This design was run with a modified .lib file in place of the original IHP SG13G2 PDK's. Gate delays, capacitances and power were changed (see the excerpt below), so these are not the results of the original IHP SG13G2. The PDK's .lef, .gds and wire RC files are unchanged.

File: config.mk
export PLATFORM = ihp-sg13g2
export DESIGN_NAME = writeback_buffer
export DESIGN_NICKNAME = d
export VERILOG_FILES = /design/src/rtl/lc3b_types.sv /design/src/rtl/wbuf_entry_array.sv /design/src/rtl/writeback_buffer.sv
export SDC_FILE = /design/constraint.sdc
export NUM_CORES = 1
export LEC_CHECK = 0
export ABC_AREA = 1
export BUFFER_PORTS_ARGS = -buffer_cell sg13g2_buf_2
export CAP_MARGIN = 20
export CORE_AREA = 30 30 316 319
export CTS_CLUSTER_DIAMETER = 30
export DETAILED_ROUTE_END_ITERATION = 10
export DIE_AREA = 0 0 346 349
export LIB_FILES = /design/modified/sg13g2_stdcell_typ_1p20V_25C.lib
export PLACE_DENSITY = 0.86
export SLEW_MARGIN = 20
export SYNTH_ARGS = -nofsm -noshare
export SYNTH_HDL_FRONTEND = slang
export SYNTH_SLANG_ARGS = --single-unit
export TNS_END_PERCENT = 10
File: constraint.sdc
create_clock -name clk -period 9.1 [get_ports clk]
set_input_delay 2.73 -clock clk [delete_from_list [all_inputs] [get_ports clk]]
set_output_delay 2.73 -clock clk [all_outputs]
set_load 0.02 [all_outputs]
File: src/rtl/lc3b_types.sv
// rtl/lc3b_types.sv - shared LC-3b word/line types and line-address helpers
package lc3b_types;

  typedef logic [15:0]  lc3b_word;
  typedef logic [127:0] lc3b_line;

  // Byte offset within a 16-byte line; the remaining address bits form the tag.
  localparam int LC3B_OFFSET_W = 4;

  typedef logic [15-LC3B_OFFSET_W:0] lc3b_line_tag;

  // Line-aligned byte address for a tag.
  function automatic lc3b_word line_addr(input lc3b_line_tag tag);
    return {tag, {LC3B_OFFSET_W{1'b0}}};
  endfunction

endpackage

File: src/rtl/wbuf_entry_array.sv
// rtl/wbuf_entry_array.sv - circular FIFO of buffered lines with tag lookup
module wbuf_entry_array
  import lc3b_types::*;
#(
  parameter  int DEPTH = 2,
  localparam int IW    = (DEPTH > 1) ? $clog2(DEPTH) : 1,
  localparam int CW    = $clog2(DEPTH + 1)
) (
  input  logic         clk,
  input  logic         reset,
  input  lc3b_line_tag lookup_tag_i,
  output logic         hit_o,
  output logic [IW-1:0] hit_idx_o,
  output lc3b_line     hit_line_o,
  input  logic         enq_i,
  input  lc3b_line_tag enq_tag_i,
  input  lc3b_line     enq_line_i,
  input  logic         ovw_i,
  input  logic [IW-1:0] ovw_idx_i,
  input  lc3b_line     ovw_line_i,
  input  logic         pop_i,
  output lc3b_line_tag head_tag_o,
  output lc3b_line     head_line_o,
  output logic [CW-1:0] count_o,
  output logic         full_o,
  output logic         empty_o
);

  logic [DEPTH-1:0] valid_q;
  lc3b_line_tag     tag_q  [DEPTH];
  lc3b_line         line_q [DEPTH];
  logic [IW-1:0]    head_q;
  logic [IW-1:0]    tail_q;
  logic [CW-1:0]    count_q;

  function automatic logic [IW-1:0] wrap_inc(input logic [IW-1:0] p);
    if (p == IW'(DEPTH - 1)) return '0;
    return p + IW'(1);
  endfunction

  // Valid bits and FIFO pointers; the FSM never pops and enqueues together,
  // but both are handled so the array stays self-consistent.
  always_ff @(posedge clk or posedge reset) begin
    if (reset) begin
      valid_q <= '0;
      head_q  <= '0;
      tail_q  <= '0;
      count_q <= '0;
    end else begin
      if (pop_i) begin
        valid_q[head_q] <= 1'b0;
        head_q          <= wrap_inc(head_q);
      end
      if (enq_i) begin
        valid_q[tail_q] <= 1'b1;
        tail_q          <= wrap_inc(tail_q);
      end
      case ({enq_i, pop_i})
        2'b10:   count_q <= count_q + CW'(1);
        2'b01:   count_q <= count_q - CW'(1);
        default: count_q <= count_q;
      endcase
    end
  end

  // Tag and line payload; qualified by valid_q so no reset is needed.
  always_ff @(posedge clk) begin
    if (enq_i) begin
      tag_q[tail_q]  <= enq_tag_i;
      line_q[tail_q] <= enq_line_i;
    end
    if (ovw_i) begin
      line_q[ovw_idx_i] <= ovw_line_i;
    end
  end

  // Associative lookup; coalescing keeps at most one valid entry per tag.
  always_comb begin
    hit_o     = 1'b0;
    hit_idx_o = '0;
    for (int i = 0; i < DEPTH; i++) begin
      if (valid_q[i] && (tag_q[i] == lookup_tag_i)) begin
        hit_o     = 1'b1;
        hit_idx_o = IW'(i);
      end
    end
  end

  assign hit_line_o  = line_q[hit_idx_o];
  assign head_tag_o  = tag_q[head_q];
  assign head_line_o = line_q[head_q];
  assign count_o     = count_q;
  assign full_o      = (count_q == CW'(DEPTH));
  assign empty_o     = (count_q == '0);

endmodule

File: src/rtl/writeback_buffer.sv
// rtl/writeback_buffer.sv - write-back line buffer between cache and pmem
module writeback_buffer
  import lc3b_types::*;
#(
  parameter int DEPTH = 2
) (
  input  logic     clk,
  input  logic     reset,
  input  logic     cache_read,
  input  logic     cache_write,
  input  lc3b_word cache_address,
  input  lc3b_line cache_wdata,
  output lc3b_line cache_rdata,
  output logic     cache_resp,
  output logic     pmem_read,
  output logic     pmem_write,
  output lc3b_word pmem_address,
  output lc3b_line pmem_wdata,
  input  lc3b_line pmem_rdata,
  input  logic     pmem_resp,
  output logic     wb_empty
);

  localparam int IW = (DEPTH > 1) ? $clog2(DEPTH) : 1;
  localparam int CW = $clog2(DEPTH + 1);

  typedef enum logic [1:0] {
    IDLE       = 2'd0,
    PMEM_READ  = 2'd1,
    PMEM_WRITE = 2'd2,
    RESPOND    = 2'd3
  } state_e;

  state_e        state_q, state_d;
  lc3b_line      rdata_q, rdata_d;

  lc3b_line_tag  req_tag;
  logic          hit;
  logic [IW-1:0] hit_idx;
  lc3b_line      hit_line;
  logic          enq, ovw, pop;
  lc3b_line_tag  head_tag;
  lc3b_line      head_line;
  logic [CW-1:0] count;
  logic          full, empty;

  logic          unused_offset;

  assign req_tag       = cache_address[15:LC3B_OFFSET_W];
  assign unused_offset = ^cache_address[LC3B_OFFSET_W-1:0];

  wbuf_entry_array #(.DEPTH(DEPTH)) u_entries (
    .clk          (clk),
    .reset        (reset),
    .lookup_tag_i (req_tag),
    .hit_o        (hit),
    .hit_idx_o    (hit_idx),
    .hit_line_o   (hit_line),
    .enq_i        (enq),
    .enq_tag_i    (req_tag),
    .enq_line_i   (cache_wdata),
    .ovw_i        (ovw),
    .ovw_idx_i    (hit_idx),
    .ovw_line_i   (cache_wdata),
    .pop_i        (pop),
    .head_tag_o   (head_tag),
    .head_line_o  (head_line),
    .count_o      (count),
    .full_o       (full),
    .empty_o      (empty)
  );

  // State and read-data registers; reset abandons any pmem transaction.
  always_ff @(posedge clk or posedge reset) begin
    if (reset) begin
      state_q <= IDLE;
      rdata_q <= '0;
    end else begin
      state_q <= state_d;
      rdata_q <= rdata_d;
    end
  end

  // Next-state, buffer controls and Moore outputs.
  always_comb begin
    state_d      = state_q;
    rdata_d      = rdata_q;
    enq          = 1'b0;
    ovw          = 1'b0;
    pop          = 1'b0;
    cache_resp   = 1'b0;
    cache_rdata  = '0;
    pmem_read    = 1'b0;
    pmem_write   = 1'b0;
    pmem_address = '0;
    pmem_wdata   = '0;

    unique case (state_q)
      IDLE: begin
        // A read wins over a write if both are (illegally) raised.
        if (cache_read) begin
          if (hit) begin
            rdata_d = hit_line;
            state_d = RESPOND;
          end else begin
            state_d = PMEM_READ;
          end
        end else if (cache_write) begin
          if (hit) begin
            ovw     = 1'b1;
            state_d = RESPOND;
          end else if (!full) begin
            enq     = 1'b1;
            state_d = RESPOND;
          end else begin
            // Buffer full: drain the head; the cache keeps holding its write.
            state_d = PMEM_WRITE;
          end
        end else if (!empty) begin
          state_d = PMEM_WRITE;
        end
      end
      PMEM_READ: begin
        pmem_read    = 1'b1;
        pmem_address = line_addr(req_tag);
        if (pmem_resp) begin
          rdata_d = pmem_rdata;
          state_d = RESPOND;
        end
      end
      PMEM_WRITE: begin
        pmem_write   = 1'b1;
        pmem_address = line_addr(head_tag);
        pmem_wdata   = head_line;
        if (pmem_resp) begin
          pop     = 1'b1;
          state_d = IDLE;
        end
      end
      RESPOND: begin
        cache_resp  = 1'b1;
        cache_rdata = rdata_q;
        state_d     = IDLE;
      end
      default: state_d = IDLE;
    endcase
  end

  assign wb_empty = (count == '0);

endmodule

File: ihp-sg13g2_excerpts/config.mk
# Some lines of ihp-sg13g2/config.mk
# The design's config.mk overrides what is set with ?=.
export DONT_USE_CELLS += \
sg13g2_lgcp_1 \
sg13g2_sighold \
sg13g2_slgcp_1 \
sg13g2_dfrbp_2
export IO_PLACER_V ?= Metal2
export IO_PLACER_H ?= Metal3
export CORE_MARGIN ?= 17.5
export PLACE_DENSITY ?= 0.65
export MIN_ROUTING_LAYER    ?= Metal2
export MAX_ROUTING_LAYER    ?= Metal5
File: ihp-sg13g2_excerpts/tech.lef
# Some lines of ihp-sg13g2/lef/sg13g2_tech.lef
LAYER Metal1
  TYPE ROUTING ;
  DIRECTION HORIZONTAL ;
  PITCH 0.42 ;
  WIDTH 0.16 ;
END Metal1
LAYER Metal2
  TYPE ROUTING ;
  DIRECTION VERTICAL ;
  PITCH 0.48 ;
  WIDTH 0.20 ;
END Metal2
LAYER Metal3
  TYPE ROUTING ;
  DIRECTION HORIZONTAL ;
  PITCH 0.42 ;
  WIDTH 0.20 ;
END Metal3
LAYER Metal4
  TYPE ROUTING ;
  DIRECTION VERTICAL ;
  PITCH 0.48 ;
  WIDTH 0.20 ;
END Metal4
LAYER Metal5
  TYPE ROUTING ;
  DIRECTION HORIZONTAL ;
  PITCH 0.42 ;
  WIDTH 0.20 ;
END Metal5
# Some lines of ihp-sg13g2/lef/sg13g2_stdcell.lef
SITE CoreSite
  CLASS CORE ;
  SIZE 0.48 BY 3.78 ;
END CoreSite
File: ihp-sg13g2_excerpts/setRC.tcl
# Some lines of ihp-sg13g2/setRC.tcl
# Resistance in kohm and capacitance in pF, per um of wire. Final timing uses extracted values instead.
set_layer_rc -layer Metal2 -resistance 2.53519E-03 -capacitance 1.69121E-04
set_layer_rc -layer Metal3 -resistance 1.54329E-03 -capacitance 1.82832E-04
set_layer_rc -layer Metal4 -resistance 6.31424E-04 -capacitance 1.66454E-04
set_layer_rc -layer Metal5 -resistance 6.84051E-04 -capacitance 8.57431E-05
set_wire_rc -signal -resistance 2.07259E-03 -capacitance 1.73072E-04
set_wire_rc -clock -resistance 2.48603E-03 -capacitance 1.44812E-04
File: ihp-sg13g2_excerpts/modified/cells.lib
/* Modified .lib (not the original IHP SG13G2 values) */
/* An excerpt, not the whole library; the values are the modified ones that the flow read. It holds,
   for a selection of cell families, the type with the most instances after synthesis of the first
   run. Some cells of the worst setup path after layout of the first run are included. Some of that
   path's arcs have their delay table, with only the index points near the path's slews and loads.
   Further tables are examples, with their first few index points only. Everything else is left out.
   */
/* /design/modified/sg13g2_stdcell_typ_1p20V_25C.lib (modified) */
library (sg13g2_stdcell_typ_1p20V_25C) {
  delay_model : table_lookup;
  capacitive_load_unit (1,pf);
  leakage_power_unit : "1pW";
  time_unit : "1ns";
  voltage_unit : "1V";
  input_threshold_pct_fall : 50;
  input_threshold_pct_rise : 50;
  nom_voltage : 1.2;
  output_threshold_pct_fall : 50;
  output_threshold_pct_rise : 50;
  slew_lower_threshold_pct_fall : 20;
  slew_lower_threshold_pct_rise : 20;
  slew_upper_threshold_pct_fall : 80;
  slew_upper_threshold_pct_rise : 80;
  power_lut_template (POWER_7x7ds1) {
    variable_1 : input_transition_time;
    variable_2 : total_output_net_capacitance;
  }
  lu_table_template (TIMING_DELAY_7x7ds1) {
    variable_1 : input_net_transition;
    variable_2 : total_output_net_capacitance;
  }
  power_lut_template (passive_POWER_7x1ds1) {
    variable_1 : input_transition_time;
  }
  cell (sg13g2_a21oi_1) {
    area : 9.072;
    cell_leakage_power : 177.439;
    pin (Y) {
      direction : "output";
      function : "!((A1*A2)+B1)";
      timing () {
        related_pin : "A1";
        timing_sense : negative_unate;
        timing_type : combinational;
        cell_rise (TIMING_DELAY_7x7ds1) {
          index_1 ("0.0186, 0.0966, 0.174");
          index_2 ("0.001, 0.0234");
          values ( \
            "0.0539467, 0.205508", \
            "0.083545, 0.242836", \
            "0.0997471, 0.27422" \
          );
        }
      }
      internal_power () {
        related_pin : "B1";
        rise_power (POWER_7x7ds1) {
          index_1 ("0.0186, 0.0966, 0.174");
          index_2 ("0.001, 0.0234, 0.039");
          values ( \
            "0.00134492, 0.00161325, 0.0015885", \
            "0.00130927, 0.00146401, 0.00149281", \
            "0.00140162, 0.0014181, 0.00145378" \
          );
        }
      }
    }
    pin (A1) {
      direction : "input";
      capacitance : 0.00349615;
    }
    pin (A2) {
      direction : "input";
      capacitance : 0.00353741;
    }
    pin (B1) {
      direction : "input";
      capacitance : 0.00333882;
    }
  }
  cell (sg13g2_buf_1) {
    area : 7.2576;
    pin (X) {
      direction : "output";
      function : "A";
      timing () {
        related_pin : "A";
        timing_sense : positive_unate;
        timing_type : combinational;
        cell_rise (TIMING_DELAY_7x7ds1) {
          index_1 ("0.0966, 0.174, 0.3294, 0.6408");
          index_2 ("0.001, 0.0234, 0.039, 0.0648");
          values ( \
            "0.152673, 0.27458, 0.35489, 0.48703", \
            "0.19097, 0.314233, 0.394391, 0.526753", \
            "0.244551, 0.372975, 0.452982, 0.584746", \
            "0.316583, 0.458175, 0.537495, 0.669092" \
          );
        }
      }
    }
    pin (A) {
      direction : "input";
      capacitance : 0.00285187;
    }
  }
  cell (sg13g2_buf_2) {
    area : 9.072;
    pin (X) {
      direction : "output";
      function : "A";
      timing () {
        related_pin : "A";
        timing_sense : positive_unate;
        timing_type : combinational;
        cell_rise (TIMING_DELAY_7x7ds1) {
          index_1 ("0.0966, 0.174, 0.3294");
          index_2 ("0.001, 0.0468");
          values ( \
            "0.172055, 0.30309", \
            "0.216629, 0.350389", \
            "0.281137, 0.422679" \
          );
        }
      }
    }
    pin (A) {
      direction : "input";
      capacitance : 0.00330027;
    }
  }
  cell (sg13g2_buf_8) {
    area : 23.5872;
    cell_leakage_power : 748.105;
    pin (X) {
      direction : "output";
      function : "A";
    }
    pin (A) {
      direction : "input";
      capacitance : 0.0107929;
    }
  }
  cell (sg13g2_dfrbpq_1) {
    area : 48.9888;
    cell_leakage_power : 847.457;
    pin (Q) {
      direction : "output";
      function : "IQ";
      timing () {
        related_pin : "CLK";
        timing_sense : non_unate;
        timing_type : rising_edge;
        cell_rise (TIMING_DELAY_7x7ds1) {
          index_1 ("0.0186, 0.0966");
          index_2 ("0.039, 0.0648, 0.108");
          values ( \
            "0.466175, 0.592666, 0.80306", \
            "0.533516, 0.659377, 0.86991" \
          );
        }
      }
    }
    pin (CLK) {
      direction : "input";
      capacitance : 0.00268659;
      internal_power () {
        rise_power (passive_POWER_7x1ds1) {
          index_1 ("0.0186, 0.0966, 0.174");
          values ( \
            "0.00718042, 0.00692933, 0.00694648" \
          );
        }
      }
    }
    pin (D) {
      direction : "input";
      capacitance : 0.00137703;
    }
    pin (RESET_B) {
      direction : "input";
      capacitance : 0.00493406;
    }
    ff (IQ,IQN) {
      clear : "RESET_B'";
      clocked_on : "CLK";
      next_state : "D";
    }
  }
  cell (sg13g2_inv_1) {
    area : 5.4432;
    cell_leakage_power : 98.285;
    pin (Y) {
      direction : "output";
      function : "!(A)";
      timing () {
        related_pin : "A";
        timing_sense : negative_unate;
        timing_type : combinational;
        cell_rise (TIMING_DELAY_7x7ds1) {
          index_1 ("0.0186, 0.0966, 0.174");
          index_2 ("0.001, 0.0234");
          values ( \
            "0.0263228, 0.108668", \
            "0.0509868, 0.163045", \
            "0.0633079, 0.206118" \
          );
        }
      }
    }
    pin (A) {
      direction : "input";
      capacitance : 0.00361299;
    }
  }
  cell (sg13g2_nand2b_1) {
    area : 9.072;
    cell_leakage_power : 140.194;
    pin (Y) {
      direction : "output";
      function : "!(!A_N*B)";
      timing () {
        related_pin : "A_N";
        timing_sense : positive_unate;
        timing_type : combinational;
        cell_rise (TIMING_DELAY_7x7ds1) {
          index_1 ("0.0186, 0.0966, 0.174");
          index_2 ("0.001, 0.0234");
          values ( \
            "0.0817811, 0.184574", \
            "0.134143, 0.237831", \
            "0.167166, 0.271803" \
          );
        }
      }
    }
    pin (A_N) {
      direction : "input";
      capacitance : 0.00311663;
    }
    pin (B) {
      direction : "input";
      capacitance : 0.00420526;
    }
  }
  cell (sg13g2_nor2_1) {
    area : 7.2576;
    cell_leakage_power : 86.2404;
    pin (Y) {
      direction : "output";
      function : "!(A+B)";
      timing () {
        related_pin : "A";
        timing_sense : negative_unate;
        timing_type : combinational;
        cell_fall (TIMING_DELAY_7x7ds1) {
          index_1 ("0.0966, 0.174, 0.3294, 0.6408");
          index_2 ("0.001, 0.0234");
          values ( \
            "0.0601809, 0.144199", \
            "0.0778201, 0.185615", \
            "0.101428, 0.248098", \
            "0.133293, 0.339982" \
          );
        }
      }
      internal_power () {
        related_pin : "B";
        rise_power (POWER_7x7ds1) {
          index_1 ("0.0186, 0.0966");
          index_2 ("0.001, 0.0234, 0.039");
          values ( \
            "0.00197527, 0.00234472, 0.00234694", \
            "0.0019015, 0.00212074, 0.00215215" \
          );
        }
      }
    }
    pin (A) {
      direction : "input";
      capacitance : 0.0031319;
    }
    pin (B) {
      direction : "input";
      capacitance : 0.00300663;
    }
  }
  cell (sg13g2_nor3_1) {
    area : 9.072;
    pin (Y) {
      direction : "output";
      function : "!(A+B+C)";
      timing () {
        related_pin : "B";
        timing_sense : negative_unate;
        timing_type : combinational;
        cell_rise (TIMING_DELAY_7x7ds1) {
          index_1 ("0.0186, 0.0966");
          index_2 ("0.001, 0.0234, 0.039");
          values ( \
            "0.0834547, 0.316093, 0.476107", \
            "0.112885, 0.349706, 0.51015" \
          );
        }
      }
    }
    pin (A) {
      direction : "input";
      capacitance : 0.00310131;
    }
    pin (B) {
      direction : "input";
      capacitance : 0.00311293;
    }
    pin (C) {
      direction : "input";
      capacitance : 0.00298572;
    }
  }
  cell (sg13g2_tiehi) {
    area : 7.2576;
    cell_leakage_power : 88.8411;
    pin (L_HI) {
      direction : "output";
      function : "1";
    }
  }
  cell (sg13g2_xor2_1) {
    area : 14.5152;
    cell_leakage_power : 223.629;
    pin (X) {
      direction : "output";
      function : "(A^B)";
      timing () {
        related_pin : "A";
        timing_sense : non_unate;
        timing_type : combinational;
        cell_rise (TIMING_DELAY_7x7ds1) {
          index_1 ("0.0186, 0.0966, 0.174");
          index_2 ("0.001, 0.0234, 0.039");
          values ( \
            "0.0828039, 0.26884, 0.396257", \
            "0.123149, 0.315511, 0.443342", \
            "0.147838, 0.354798, 0.483699" \
          );
        }
      }
    }
    pin (A) {
      direction : "input";
      capacitance : 0.00775611;
    }
    pin (B) {
      direction : "input";
      capacitance : 0.00693307;
    }
  }
}
# results with the modified .lib
# Word-level counts from Yosys, hierarchy flattened
# Memories as Yosys holds them, arrays and structs flattened.
# Cells that the tools add are included.
# word_totals
register_bits	136
ram_bits	280
inputBits	277
out_inout_bits	276
word_cells	98
mem_count	2
# mem_list
name	words	width	rd	rd_ports_with_merged_regs	write_ports	line	text
u_entries.line_q	2	128	2	0	1	wbuf_entry_array.sv:31	lc3b_line line_q [DEPTH];
u_entries.tag_q	2	12	3	0	1	wbuf_entry_array.sv:30	lc3b_line_tag tag_q [DEPTH];
# classes
addsub	4
order_cmp	4
eq_ne	13
mux	55
bitwise_logic	3
n_reduce_logical	11
# ops
cell	n
2-to-1 mux 128 bit	6
one-hot mux 128 bit (2 select lines)	1
OR reduction 128 bit	1
2-to-1 mux 1 bit	35
one-hot mux 16 bit (2 select lines)	1
equality test 12 bit	2
2-to-1 mux 2 bit	8
equality test 2 bit, second input constant	4
!= test 2 bit, second input constant	4
one-hot mux 2 bit (4 select lines)	1
equality test 2 x 1 -> 1 bit, second input constant	2
logical AND 1 bit	4
logical NOT 2 bit	2
< comparator 1 x 2 -> 1 bit, second input constant	2
!= test 4 bit, second input constant	1
one-hot mux 2 bit (2 select lines)	1
AND reduction 4 bit	1
nonzero test 2 bit	2
AND reduction 3 bit	1
adder 1 bit, second input constant	2
adder 2 x 1 -> 2 bit, second input constant	1
bitwise AND 2 bit	1
demux 1 bit (select 1 bit)	2
greater-or-equal comparator 1 bit, second input constant	2
other kinds (3)	3

# Logic depth before layout (Yosys ltp)
# Gate-level depths: netlist of the first run.
# An unclocked memory read counts as a cell.
# depth
word_depth	13
ltp_mapped	17
ltp_nobuf	12

# By module
# Synthesis of the first run repeated with hierarchy kept, for this count alone.
# hier_totals
hier_cells	3837
hier_area_um2	54180.3
# modules_own_cells
module	n_inst	cells_per_inst	area_each_um2	seq_area_each_um2
wbuf_entry_array	1	2532	37566.3	14010.8
writeback_buffer	1	1305	16614.0	6368.5

# Worst setup path before layout of the first run
# OpenSTA, ideal clock, no wires.
# synth_timing
kind	in2out
startpoint	in cache_address[11]
endpoint	out pmem_address[11]
t_arrival_ns	3.082
path_slack_ns	3.288
stages	3
path_buffers	1
path_cell_list	buf_8 -> a22oi_1 -> inv_1
# synth_via
elab_chain_cells	1
# synth_rtl
element	line	text
start, declared	writeback_buffer.sv:11	input lc3b_word cache_address,
one-hot mux 16 bit (2 select lines)	writeback_buffer.sv:98	unique case (state_q)
end, declared	writeback_buffer.sv:17	output lc3b_word pmem_address,
# No other way between the ends.

# Final worst setup path of the first run
# layout_timing
startpoint	reg u_entries.head_q
endpoint	out pmem_wdata[50]
# layout_via
elab_chain_cells	2
# layout_rtl
element	line	text
start, declared	wbuf_entry_array.sv:32	logic [IW-1:0] head_q;
start signal, assigned	wbuf_entry_array.sv:52	head_q <= wrap_inc(head_q);
memory (2 x 128 bit)	-	
2-to-1 mux 128 bit	writeback_buffer.sv:98	
end, declared	writeback_buffer.sv:18	output lc3b_line pmem_wdata,
# No other way between the ends.

# The excerpt's cells in the synthesized netlist of the first run
# synth_cells_by_type
cell	n	total_area_um2
nor2_1	882	6401.2
a21oi_1	540	4898.9
dfrbpq_1	416	20379.3
nor3_1	351	3184.3
nand2b_1	131	1188.4
buf_8	111	2618.2
buf_1	93	675.0
inv_1	56	304.8
buf_2	33	299.4
xor2_1	3	43.5
tiehi	1	7.3
other types (20)	626	8625.3
all cells	3243	48625.6

# Worst setup path after layout of the first run, arc by arc
# Extracted parasitics: loads include the wires, and delays are computed at the effective capacitance, not at the whole load.
# layout_path_start
kind	reg2out
launch_clock_arrival_ns	0.7625
# layout_path_arcs
cell	arc	edges	input_wire_delay_ns	input_transition_ns	fanout	load_pF	arc_delay_ns
dfrbpq_1	CLK to Q	rise to rise	0.0000	0.0453	5	0.0449	0.5178
buf_1	A to X	rise to rise	0.0002	0.3286	7	0.0522	0.5191
buf_1	A to X	rise to rise	0.0019	0.4011	4	0.0166	0.3527
buf_1	A to X	rise to rise	0.0002	0.1510	7	0.0438	0.4065
buf_1	A to X	rise to rise	0.0015	0.3382	5	0.0219	0.3665
buf_1	A to X	rise to rise	0.0002	0.1840	8	0.0398	0.4014
buf_1	A to X	rise to rise	0.0013	0.3084	8	0.0401	0.4503
nor2_1	A to Y	rise to fall	0.0010	0.3117	1	0.0050	0.1241
nor3_1	B to Y	fall to rise	0.0000	0.0863	1	0.0131	0.2366
buf_2	A to X	rise to rise	0.0003	0.2556	1	0.0233	0.3173
# layout_path_end
t_arrival_ns	4.4616
required_time_ns	6.3700
path_slack_ns	1.9084

# results with the modified .lib
==> results of run 1 <==
==> tightest hold or removal path, stage by stage, from the launching register on <==
cell and delay, ps:
sg13g2_dfrbpq_1 350, sg13g2_a21oi_1 70, sg13g2_nor2_1 50
==> path summary, 6_finish.rpt <==
path	startpoint	slack, ps	endpoint
hold reg to reg	u_entries.line_q[1][52]	520	u_entries.line_q[1][52]
setup reg to reg	u_entries.tag_q[1][9]	4300	rdata_q[63]
setup / recovery	u_entries.head_q	1910	pmem_wdata[50]
max in group asynchronous	reset	4310	state_q[1]
min in group asynchronous	reset	2810	rdata_q[48]
hold / removal	u_entries.line_q[1][52]	520	u_entries.line_q[1][52]
==> metrics by stage <==
stage	std cells	util, %
after CTS	4428	73.30
after global placement	4209	64.94
after global routing	4428	73.30
after detailed placement	4209	64.94
after floorplan	3525	-
final	4428	73.30
==> flip-flops by register name (all words and copies together) (netlist names) <==
signal             count
u_entries.line_q     256
state_q                2
rdata_q              128
u_entries.head_q       1
u_entries.count_o      2
u_entries.tag_q       24
u_entries.tail_q       1
u_entries.valid_q      2
==> cells in the mapped netlist, types with 2 or more instances <==
cell type	n
sg13g2_inv_2	6
sg13g2_nor3_2	201
sg13g2_nor2b_2	2
sg13g2_a22oi_1	9
sg13g2_inv_1	56
sg13g2_buf_4	31
sg13g2_nand2_1	24
sg13g2_nand2_2	3
sg13g2_a21oi_1	540
sg13g2_nor3_1	351
sg13g2_xnor2_1	2
sg13g2_xor2_1	3
sg13g2_a221oi_1	2
sg13g2_inv_4	3
sg13g2_nor2_1	882
sg13g2_buf_2	33
sg13g2_buf_1	93
sg13g2_dfrbpq_1	416
sg13g2_nor2_2	36
sg13g2_nor4_1	2
sg13g2_buf_16	33
sg13g2_nand3_1	3
sg13g2_buf_8	111
sg13g2_nor2b_1	264
sg13g2_nand2b_1	131
==> power by group through the flow <==
| stage | logic [mW] | clock network [mW] | registers (mW) |
|---|---|---|---|
| floorplan | 2.47 | 0 | 2.72 |
| global placement | 3.14 | 0 | 2.88 |
| detailed placement | 3.22 | 0 | 2.90 |
| CTS | 3.32 | 2.74 | 2.91 |
| global route | 3.68 | 2.83 | 2.99 |
| finish | 3.37 | 2.74 | 2.92 |
==> per-layer routing <==
metal   GRT usage (%)  part of all wire, %
Metal2          34.03                   48
Metal3          22.36                   44
Metal4          1.337                  8.1
Metal5              0                 0.13
==> logic make-up (layout without fill, tap and decap cells) <==
group | after synthesis | in the layout | share of synthesized area [%]
simple gates | 1900 | 1900 | 35.26
flops | 416 | 416 | 41.91
xor+xnor | 5 | 5 | 0.1493
compound gates | 552 | 552 | 10.37
buf+inv | 368 | 1271 | 12.28
other cells | 2 | 284 | 0.02985
==> final cells by class <==
| class | count | area (µm²) |
|---|---|---|
| inverters | 67 | 433.6 |
| clock buffers | 186 | 6599 |
| repair buffers | 985 | 8145 |
| multi-input cells | 2457 | 22260 |
| fillers | 3468 | 21910 |
| clock inverters | 33 | 261.3 |
| tie cells | 284 | 2061 |
| flip-flops and latches | 416 | 20380 |
==> run metrics, run 1 <==
row count=76; overall die width=346 µm; total inserted antenna cells=0; Wirelength per Cell=30.53 µm; number of gates resized after CTS=0; area growth from synthesis to layout=23.68%; routed wl Metal3=59.77 mm; Post-CTS Hold Buffers=0; TritonCTS Buffers=128; Final Max Tran Viols=0; postcts setup bufs=0; # port buffers=544; CTS tree=done; RSZ-0062 raised after global routing=false; Remaining DRCs=0; hold depth=2; switching power=3.704 mW; category of the worst setup path launch point=flip-flop; final worst hold slack=521.4 ps; number of storage elements in the synthesis netlist=416; CP Capture Type=output port; critical path's slowest cell=sg13g2_dfrbpq_1; tap cell instance count=0; root buffer cell=sg13g2_buf_16; post-route setup TNS=0 ps; power density over cell area=150.2 nW/µm²; Critical path buffers and inverters=7; timing-limited maximum frequency=139.1 MHz; post-route Metal2 wirelength=64.24 mm; Hold WC Path Type=reg -> reg; largest area contributor in the netlist=sg13g2_dfrbpq_1; critical path depth=9; floorplan core area=82050 µm²; Metal4 Wirelength=11.01 mm; Worst-path clk slew=50 ps; Combinational Power Share=37.3%; count of antenna-violating nets left after detailed routing=0; final count of hold timing violations=0; Routability Congestion=0.6116; number of clock sinks=416; Top-Level Pins=553; number of distinct library cells after synthesis=31; required time at the worst-slack endpoint=6370 ps; Congestion Overflow GR=0; detailed-routing iteration count for the pre-antenna-repair pass=5; Top delay family on crit path=buffers and inverters; worst setup margin=1908 ps; sum of net half-perimeters after detailed placement=102.4 mm; max_cap viols=0; Post-Route WL=135.2 mm; largest driver fanout on the critical path=8; failing checks=fanout limit; run status=finished with violations; Synth Warn #=1; Power Total=9.032 mW; Initial DRC Count=2256; Internal=5.325 mW; crit-path cells=buf_1 > buf_1 > buf_1 > buf_1 > buf_1 > buf_1 > nor2_1 > nor3_1 > buf_2; maximum number of pins on one net before global-route repair=17; largest vdd supply drop=3806 µV; depth of the worst register-to-register path=14; most frequent standard cell in the layout excluding fill and tap cells=sg13g2_nor2_1; fraction of power consumed by sequential logic=32.3%; worst path arrival time=4460 ps; Place WS=1728 ps; total number of H-tree levels=4; Clk pwr share=30.4%; initial cell density of the core=59.27%; final layout net count=4616; switching share of power=41.02%; mean area per synthesized cell=14.99 µm²; clock insertion delay at the later pin of the skew report=770 ps; worst slew pin tran=736.8 ps; global-route total usage across every layer=14.10%; global-route wire length before repair=197.5 mm; routed via count=26910; maximum buffer depth of the clock tree=3; Post-Synthesis Cell Area=48630 µm²; Setup CP Type=reg -> out; leakage power=2645 nW; Total Die Area=120800 µm²; post-layout instance area=60140 µm²; Post-Route Skew=19.91 ps; ranking of synthesized cells by area=sg13g2_dfrbpq_1, sg13g2_nor2_1, sg13g2_a21oi_1, sg13g2_nor3_2, sg13g2_nor3_1; initial antenna violation count=3; area post-placement=53280 µm²; slew margin rel.=70.62%; Most used DFF post-synth=sg13g2_dfrbpq_1; number of instances in the synthesized netlist=3243; slowest cell delay on critical path=520 ps; number of max-fanout violations in the final report=1; share of the cycle needed by the critical path after routing=79.03%; commonest non-fill, non-tap cells in the layout=sg13g2_nor2_1, sg13g2_buf_2, sg13g2_a21oi_1; y dimension of the die=349 µm; proportion of netlist area held by the largest area contributor=41.91%; final critical delay including setup and external delays=7192 ps; number of global-route vias before repair=26100; cell with the most instances on the worst path=sg13g2_buf_1; fraction of layout cells with a size suffix above 1=22.52%; vias per cell=6.077; share of the yosys chip area belonging to registers=41.91%; Final Setup Violations=0
Power figures use the tool's default switching activity.
==> run 2, diff against run 1 <==
Settings changed: CORE_AREA 30 30 316 319 to 30 30 337 340, DIE_AREA 0 0 346 349 to 0 0 367 370, PLACE_DENSITY 0.86 to 0.79.
Clock period 9.1 ns to 6.42 ns, I/O delays scaled along.
# results with the modified .lib
==> run 2 against run 1 <==
  * The run still ends with fanout limit unresolved
  * Die area up 12%
  * Clock power up 78%
  * Routed wire length up 0.30%
  * Via count down 3.1%
  * Clock-buffer cell count up 40
==> run metrics, run 2 (synthesized netlist as in run 1, its figures left out) <==
run status=finished with violations; failing checks=fanout limit; maximum number of pins on one net before global-route repair=17 (unchanged); Setup CP Type=reg -> out; reg-to-reg slack, setup=2160 ps (-2140 ps); Finished Layout Cells=4500 (+1.6%); number of global-route vias before repair=25930 (-0.66%); power density over cell area=221.1 nW/µm² (+47%); post-route Metal2 wirelength=65.68 mm (+2.2%); tap cell instance count=0 (unchanged); share of the cycle needed by the critical path after routing=91.63%; Post-CTS Hold Buffers=0 (unchanged); commonest non-fill, non-tap cells in the layout=sg13g2_nor2_1, sg13g2_buf_2, sg13g2_a21oi_1; routed via count=26080 (-3.1%); final critical delay including setup and external delays=5883 ps; Hold WC Path Type=reg -> reg; maximum buffer depth of the clock tree=4 (+1); Routability Congestion=0.6308 (+3.1%); end of the worst register-to-register path=rdata_q[70]; largest driver fanout on the critical path=8 (unchanged); global-route wire length before repair=195.9 mm (-0.81%); row count=81 (+6.6%); initial cell density of the core=51.78% (-7.5 points); Top-Level Pins=553 (unchanged); category of the worst setup path launch point=flip-flop; sum of net half-perimeters after detailed placement=105.7 mm (+3.3%); Place WS=730.0 ps (-998.2 ps); crit-path cells=inv_1 > buf_8 > buf_1 > buf_1 > nor2_1 > nor3_1 > buf_2; count of antenna-violating nets left after detailed routing=0 (unchanged); routed wl Metal3=63.78 mm (+6.7%); Congestion Overflow GR=0 (unchanged); number of max-fanout violations in the final report=1 (unchanged); worst setup margin=537.2 ps (-1371 ps); area used by multi-input combinational logic=22260 µm² (unchanged); Post-Route WL=135.6 mm (+0.30%); Post-Route Skew=25.85 ps (+5.937 ps); number of clock sinks=416 (unchanged); cell with the most instances on the worst path=sg13g2_buf_1; final count of hold timing violations=0 (unchanged); Metal4 Wirelength=5.979 mm (-46%); slowest cell delay on critical path=610 ps (+90 ps); number of flip-flops in the largest register=256 (unchanged); # port buffers=544 (unchanged); required time at the worst-slack endpoint=4490 ps (-1880 ps); final worst hold slack=506.5 ps (-14.89 ps); hold depth=2 (unchanged); Worst-path clk slew=40 ps (about the same); detailed-routing iteration count for the pre-antenna-repair pass=5 (unchanged); initial antenna violation count=4 (+1); depth of the worst register-to-register path=11 (-3); global-route total usage across every layer=12.60% (-1.5 points); max_cap viols=0 (unchanged); number of gates resized after CTS=0 (unchanged); Final Setup Violations=0 (unchanged); placed instance count=4249 (+0.95%); DR top layer=Metal5; post-route setup TNS=0 ps (unchanged); largest vdd supply drop=6042 µV (+59%); timing-limited maximum frequency=170.0 MHz; postcts setup bufs=0 (unchanged); fraction of layout cells with a size suffix above 1=23.56% (+1.0 points); area used by sequential logic in the layout=20380 µm² (unchanged); source of the worst register-to-register timing path=state_q[0]; Fill cells=4464 (+29%); capture endpoint of the worst hold path=u_entries.tag_q[1][11]; CTS tree=done; critical path's slowest cell=sg13g2_inv_1; Total Die Area=135800 µm² (+12%); most frequent standard cell in the layout excluding fill and tap cells=sg13g2_nor2_1; worst path arrival time=3960 ps (-500 ps); crit path launch=u_entries.head_q; Final Max Tran Viols=0 (unchanged); slew margin rel.=74.67% (+4.1 points); TritonCTS Buffers=164 (+28%); floorplan core area=93910 µm² (+14%); clock insertion delay at the later pin of the skew report=880 ps (+110 ps); overall die width=367 µm (+6.1%); register with the most flip-flops=u_entries.line_q; RSZ-0062 raised after global routing=false; Initial DRC Count=1835 (-19%); HP Start=u_entries.tag_q[1][11]; Remaining DRCs=0 (unchanged); root buffer cell=sg13g2_buf_16; vias per cell=5.796 (-4.6%); final layout net count=4692 (+1.6%); y dimension of the die=370 µm (+6.0%); worst slew pin tran=635.2 ps (-101.6 ps); total number of H-tree levels=5 (+1); CP Capture Type=output port; largest registers=u_entries.line_q: 256 flops, rdata_q: 128 flops, u_entries.tag_q: 24 flops; leakage power=3538 nW (+34%); Wirelength per Cell=30.13 µm (-1.3%); area growth from synthesis to layout=28.53%
## run 2: cell types whose count changed in the layout (fill, tap and decap cells not counted), moves of 6 or more
cell and change:
sg13g2_buf_16 +48, sg13g2_buf_8 -6, sg13g2_buf_2 +19, sg13g2_buf_4 +11, sg13g2_buf_1 +8, sg13g2_inv_2 -8
## run 2: power breakdown
group / total (mW) / internal [mW] / switching [mW]
Combinational: 4.77 / 1.58 / 3.19
Sequential: 4.15 / 3.43 / 0.726
Clock: 4.89 / 3.36 / 1.53
Total: 13.8 / 8.37 / 5.44
## run 2: stage by stage
stage	power, mW	area (µm²)	utilization [%]
2_1_floorplan	7.352	50670	-
3_3_place_gp	8.661	53700	57.18
3_5_place_dp	8.772	53710	57.19
4_1_cts	13.77	62500	66.55
5_1_grt	14.54	62500	66.55
6_report	13.82	62500	66.55
## run 2: per-layer routing
| layer | GRT usage, % | vias up |
|---|---|---|
| Metal1 | - | 13190 |
| Metal2 | 29.28 | 11990 |
| Metal3 | 21.39 | 876 |
| Metal4 | 0.3575 | 25 |
| Metal5 | 0.07833 | - |
## run 2: cell type report
cell class                 count  share of cell area (%)
inverter                      67                  0.6938
multi-input combinational   2457                   35.61
timing repair buffer        1025                   13.72
sequential                   416                   32.61
antenna                        1                0.008709
clock buffer                 226                   13.75
clock inverter                24                  0.3077
tie                          284                   3.298
## run 2: critical path, delay by kind of cell, from the launching register on
kind	cells	cell delay, ps
buf+inv	5	2270
flops	1	530
simple gates	2	270
## run 2: how the worst max path moves through the flow
stage / end / slack, ps / cells past startpoint
floorplan: rdata_q[0] / 890 / 1
global placement: u_entries.line_q[1][52] / 740 / 15
detailed placement: u_entries.line_q[0][52] / 730 / 14
CTS: pmem_wdata[110] / 370 / 7
global route: pmem_wdata[105] / 110 / 7
finish: pmem_wdata[105] / 540 / 7
==> run 3, diff against run 2 <==
Settings changed: RECOVER_POWER set to 25.
# results with the modified .lib
==> run 3 against run 2 <==
  * The run still ends with fanout limit unresolved
  * Cell area fell by 0.15%
  * Via count decreased by 0.20%
  * Cell count up 0.16%
  * Worst setup slack worse by 14 ps
  * Non-clock buffer count unchanged
  * Sequential share of layout area is 0.050 points higher
  * Register-to-register slack worse by 560 ps
  * Routed wire length about the same
  * Clock power about the same
  * Global-route usage stayed put
  * Largest power group unchanged
  * Die area stayed put
  * Worst hold slack improved by 0.65 ps
==> run metrics, run 3 (synthesized netlist as in run 1, its figures left out) <==
run status=finished with violations; failing checks=fanout limit; slowest cell delay on critical path=610 ps (about the same); initial cell density of the core=51.78% (unchanged); # port buffers=544 (unchanged); post-route Metal2 wirelength=65.92 mm (+0.37%); Congestion Overflow GR=0 (unchanged); overall die width=367 µm (unchanged); switching power=5.429 mW (-0.19%); Hold WC Path Type=reg -> reg; Clk pwr share=35.5% (about the same); Top-Level Pins=553 (unchanged); worst path arrival time=3970 ps (about the same); max_cap viols=0 (unchanged); critical path's slowest cell=sg13g2_inv_1; root buffer cell=sg13g2_buf_16; required time at the worst-slack endpoint=4490 ps (about the same); Setup CP Type=reg -> out; area growth from synthesis to layout=28.34%; worst slew pin tran=785.2 ps (+150.0 ps); timing-limited maximum frequency=169.6 MHz (-0.23%); routed via count=26030 (-0.20%); Remaining DRCs=0 (unchanged); category of the worst setup path launch point=flip-flop; largest registers=u_entries.line_q: 256 flops, rdata_q: 128 flops, u_entries.tag_q: 24 flops; Combinational Power Share=34.5% (about the same); routed wl Metal3=63.81 mm (about the same); fraction of power consumed by sequential logic=30.1% (about the same); Fill cells=4477 (+0.29%); global-route wire length before repair=195.9 mm (unchanged); cell with the most instances on the worst path=sg13g2_buf_1; final layout net count=4692 (unchanged); postcts setup bufs=0 (unchanged); Post-Route Skew=26.20 ps (+0.3566 ps); Wirelength per Cell=30.09 µm (-0.16%); Post-CTS Hold Buffers=0 (unchanged); maximum number of pins on one net before global-route repair=17 (unchanged); RSZ-0062 raised after global routing=false; CP Capture Type=output port; largest driver fanout on the critical path=8 (unchanged); vias per cell=5.775 (-0.35%); Internal=8.368 mW (about the same); Total Die Area=135800 µm² (unchanged); number of max-fanout violations in the final report=2 (+1); total number of H-tree levels=5 (unchanged); CTS tree=done; reg-to-reg slack, setup=1600 ps (-560 ps); Final Setup Violations=0 (unchanged); clock insertion delay at the later pin of the skew report=890 ps (about the same); Routability Congestion=0.6308 (unchanged); sum of net half-perimeters after detailed placement=105.7 mm (unchanged); fraction of layout cells with a size suffix above 1=22.81% (-0.76 points); Metal4 Wirelength=5.750 mm (-3.8%); Place WS=730.0 ps (unchanged); detailed-routing iteration count for the pre-antenna-repair pass=5 (unchanged); initial antenna violation count=4 (unchanged); Finished Layout Cells=4507 (+0.16%); number of clock sinks=416 (unchanged); placed instance count=4249 (unchanged); global-route total usage across every layer=12.60% (unchanged); final worst hold slack=507.2 ps (+0.6480 ps); largest vdd supply drop=4046 µV (-33%); number of flip-flops in the largest register=256 (unchanged); floorplan core area=93910 µm² (unchanged); number of global-route vias before repair=25930 (unchanged); Initial DRC Count=1692 (-7.8%); number of gates resized after CTS=0 (unchanged); final count of hold timing violations=0 (unchanged); most frequent standard cell in the layout excluding fill and tap cells=sg13g2_nor2_1; switching share of power=39.34% (about the same); commonest non-fill, non-tap cells in the layout=sg13g2_nor2_1, sg13g2_buf_2, sg13g2_a21oi_1; leakage power=3542 nW (+0.10%); row count=81 (unchanged); crit-path cells=inv_1 > buf_8 > buf_1 > buf_1 > nor2_1 > nor3_1 > buf_2; TritonCTS Buffers=164 (unchanged); post-route setup TNS=0 ps (unchanged); Worst-path clk slew=40 ps (about the same); final critical delay including setup and external delays=5896 ps (+13.56 ps); tap cell instance count=0 (unchanged); share of the cycle needed by the critical path after routing=91.84% (+0.21 points); y dimension of the die=370 µm (unchanged); Post-Route WL=135.6 mm (about the same); maximum buffer depth of the clock tree=4 (unchanged); slew margin rel.=68.69% (-6.0 points); Final Max Tran Viols=0 (unchanged); register with the most flip-flops=u_entries.line_q; worst setup margin=523.6 ps (-13.56 ps); power density over cell area=221.1 nW/µm² (about the same); count of antenna-violating nets left after detailed routing=0 (unchanged)
run 3: cell type report:
cell class	instances	area, µm²	area share (%)
antenna	8	43.55	0.06978
clock buffer	226	8593	13.77
clock inverter	24	192.3	0.3082
inverter	67	428.2	0.6862
multi-input combinational	2457	22180	35.55
sequential	416	20380	32.66
tie	284	2061	3.303
timing repair buffer	1025	8522	13.66
run 3: final timing paths:
| path | start | end | cells past startpoint |
|---|---|---|---|
| setup / recovery | u_entries.head_q | pmem_wdata[105] | 7 |
| hold / removal | u_entries.tag_q[1][11] | u_entries.tag_q[1][11] | 2 |
| setup reg to reg | u_entries.tag_q[1][10] | u_entries.line_q[0][104] | 14 |
| hold reg to reg | u_entries.tag_q[1][11] | u_entries.tag_q[1][11] | 2 |
| max in group asynchronous | reset | rdata_q[6] | 5 |
| min in group asynchronous | reset | rdata_q[88] | 2 |
run 3: per-layer routing:
metal	GRT usage, %	up-vias	share of wire [%]
Metal1	-	13190	-
Metal2	29.28	11970	49
Metal3	21.39	852	47
Metal4	0.3575	17	4.2
Metal5	0.07833	-	0.092
run 3: critical path, delay by kind of cell, from the launching register on:
family	cells	cell delay [ps]
buffers and inverters	5	2280
DFF	1	520
and+or+nand+nor	2	270
run 3: through the flow:
| step | area, µm² | utilization [%] | power (mW) |
|---|---|---|---|
| 6_report | 62400 | 66.45 | 13.80 |
| 5_1_grt | 62370 | 66.41 | 14.53 |
| 4_1_cts | 62500 | 66.55 | 13.77 |
| 3_5_place_dp | 53710 | 57.19 | 8.772 |
| 3_3_place_gp | 53700 | 57.18 | 8.661 |
| 2_1_floorplan | 50670 | - | 7.352 |
run 3: power by group through the flow:
stage	logic [mW]	registers, mW	clock network (mW)
3_3_place_gp	4.54	4.12	0
4_1_cts	4.73	4.14	4.90
3_5_place_dp	4.63	4.14	0
6_report	4.75	4.15	4.90
5_1_grt	5.24	4.25	5.04
2_1_floorplan	3.50	3.86	0
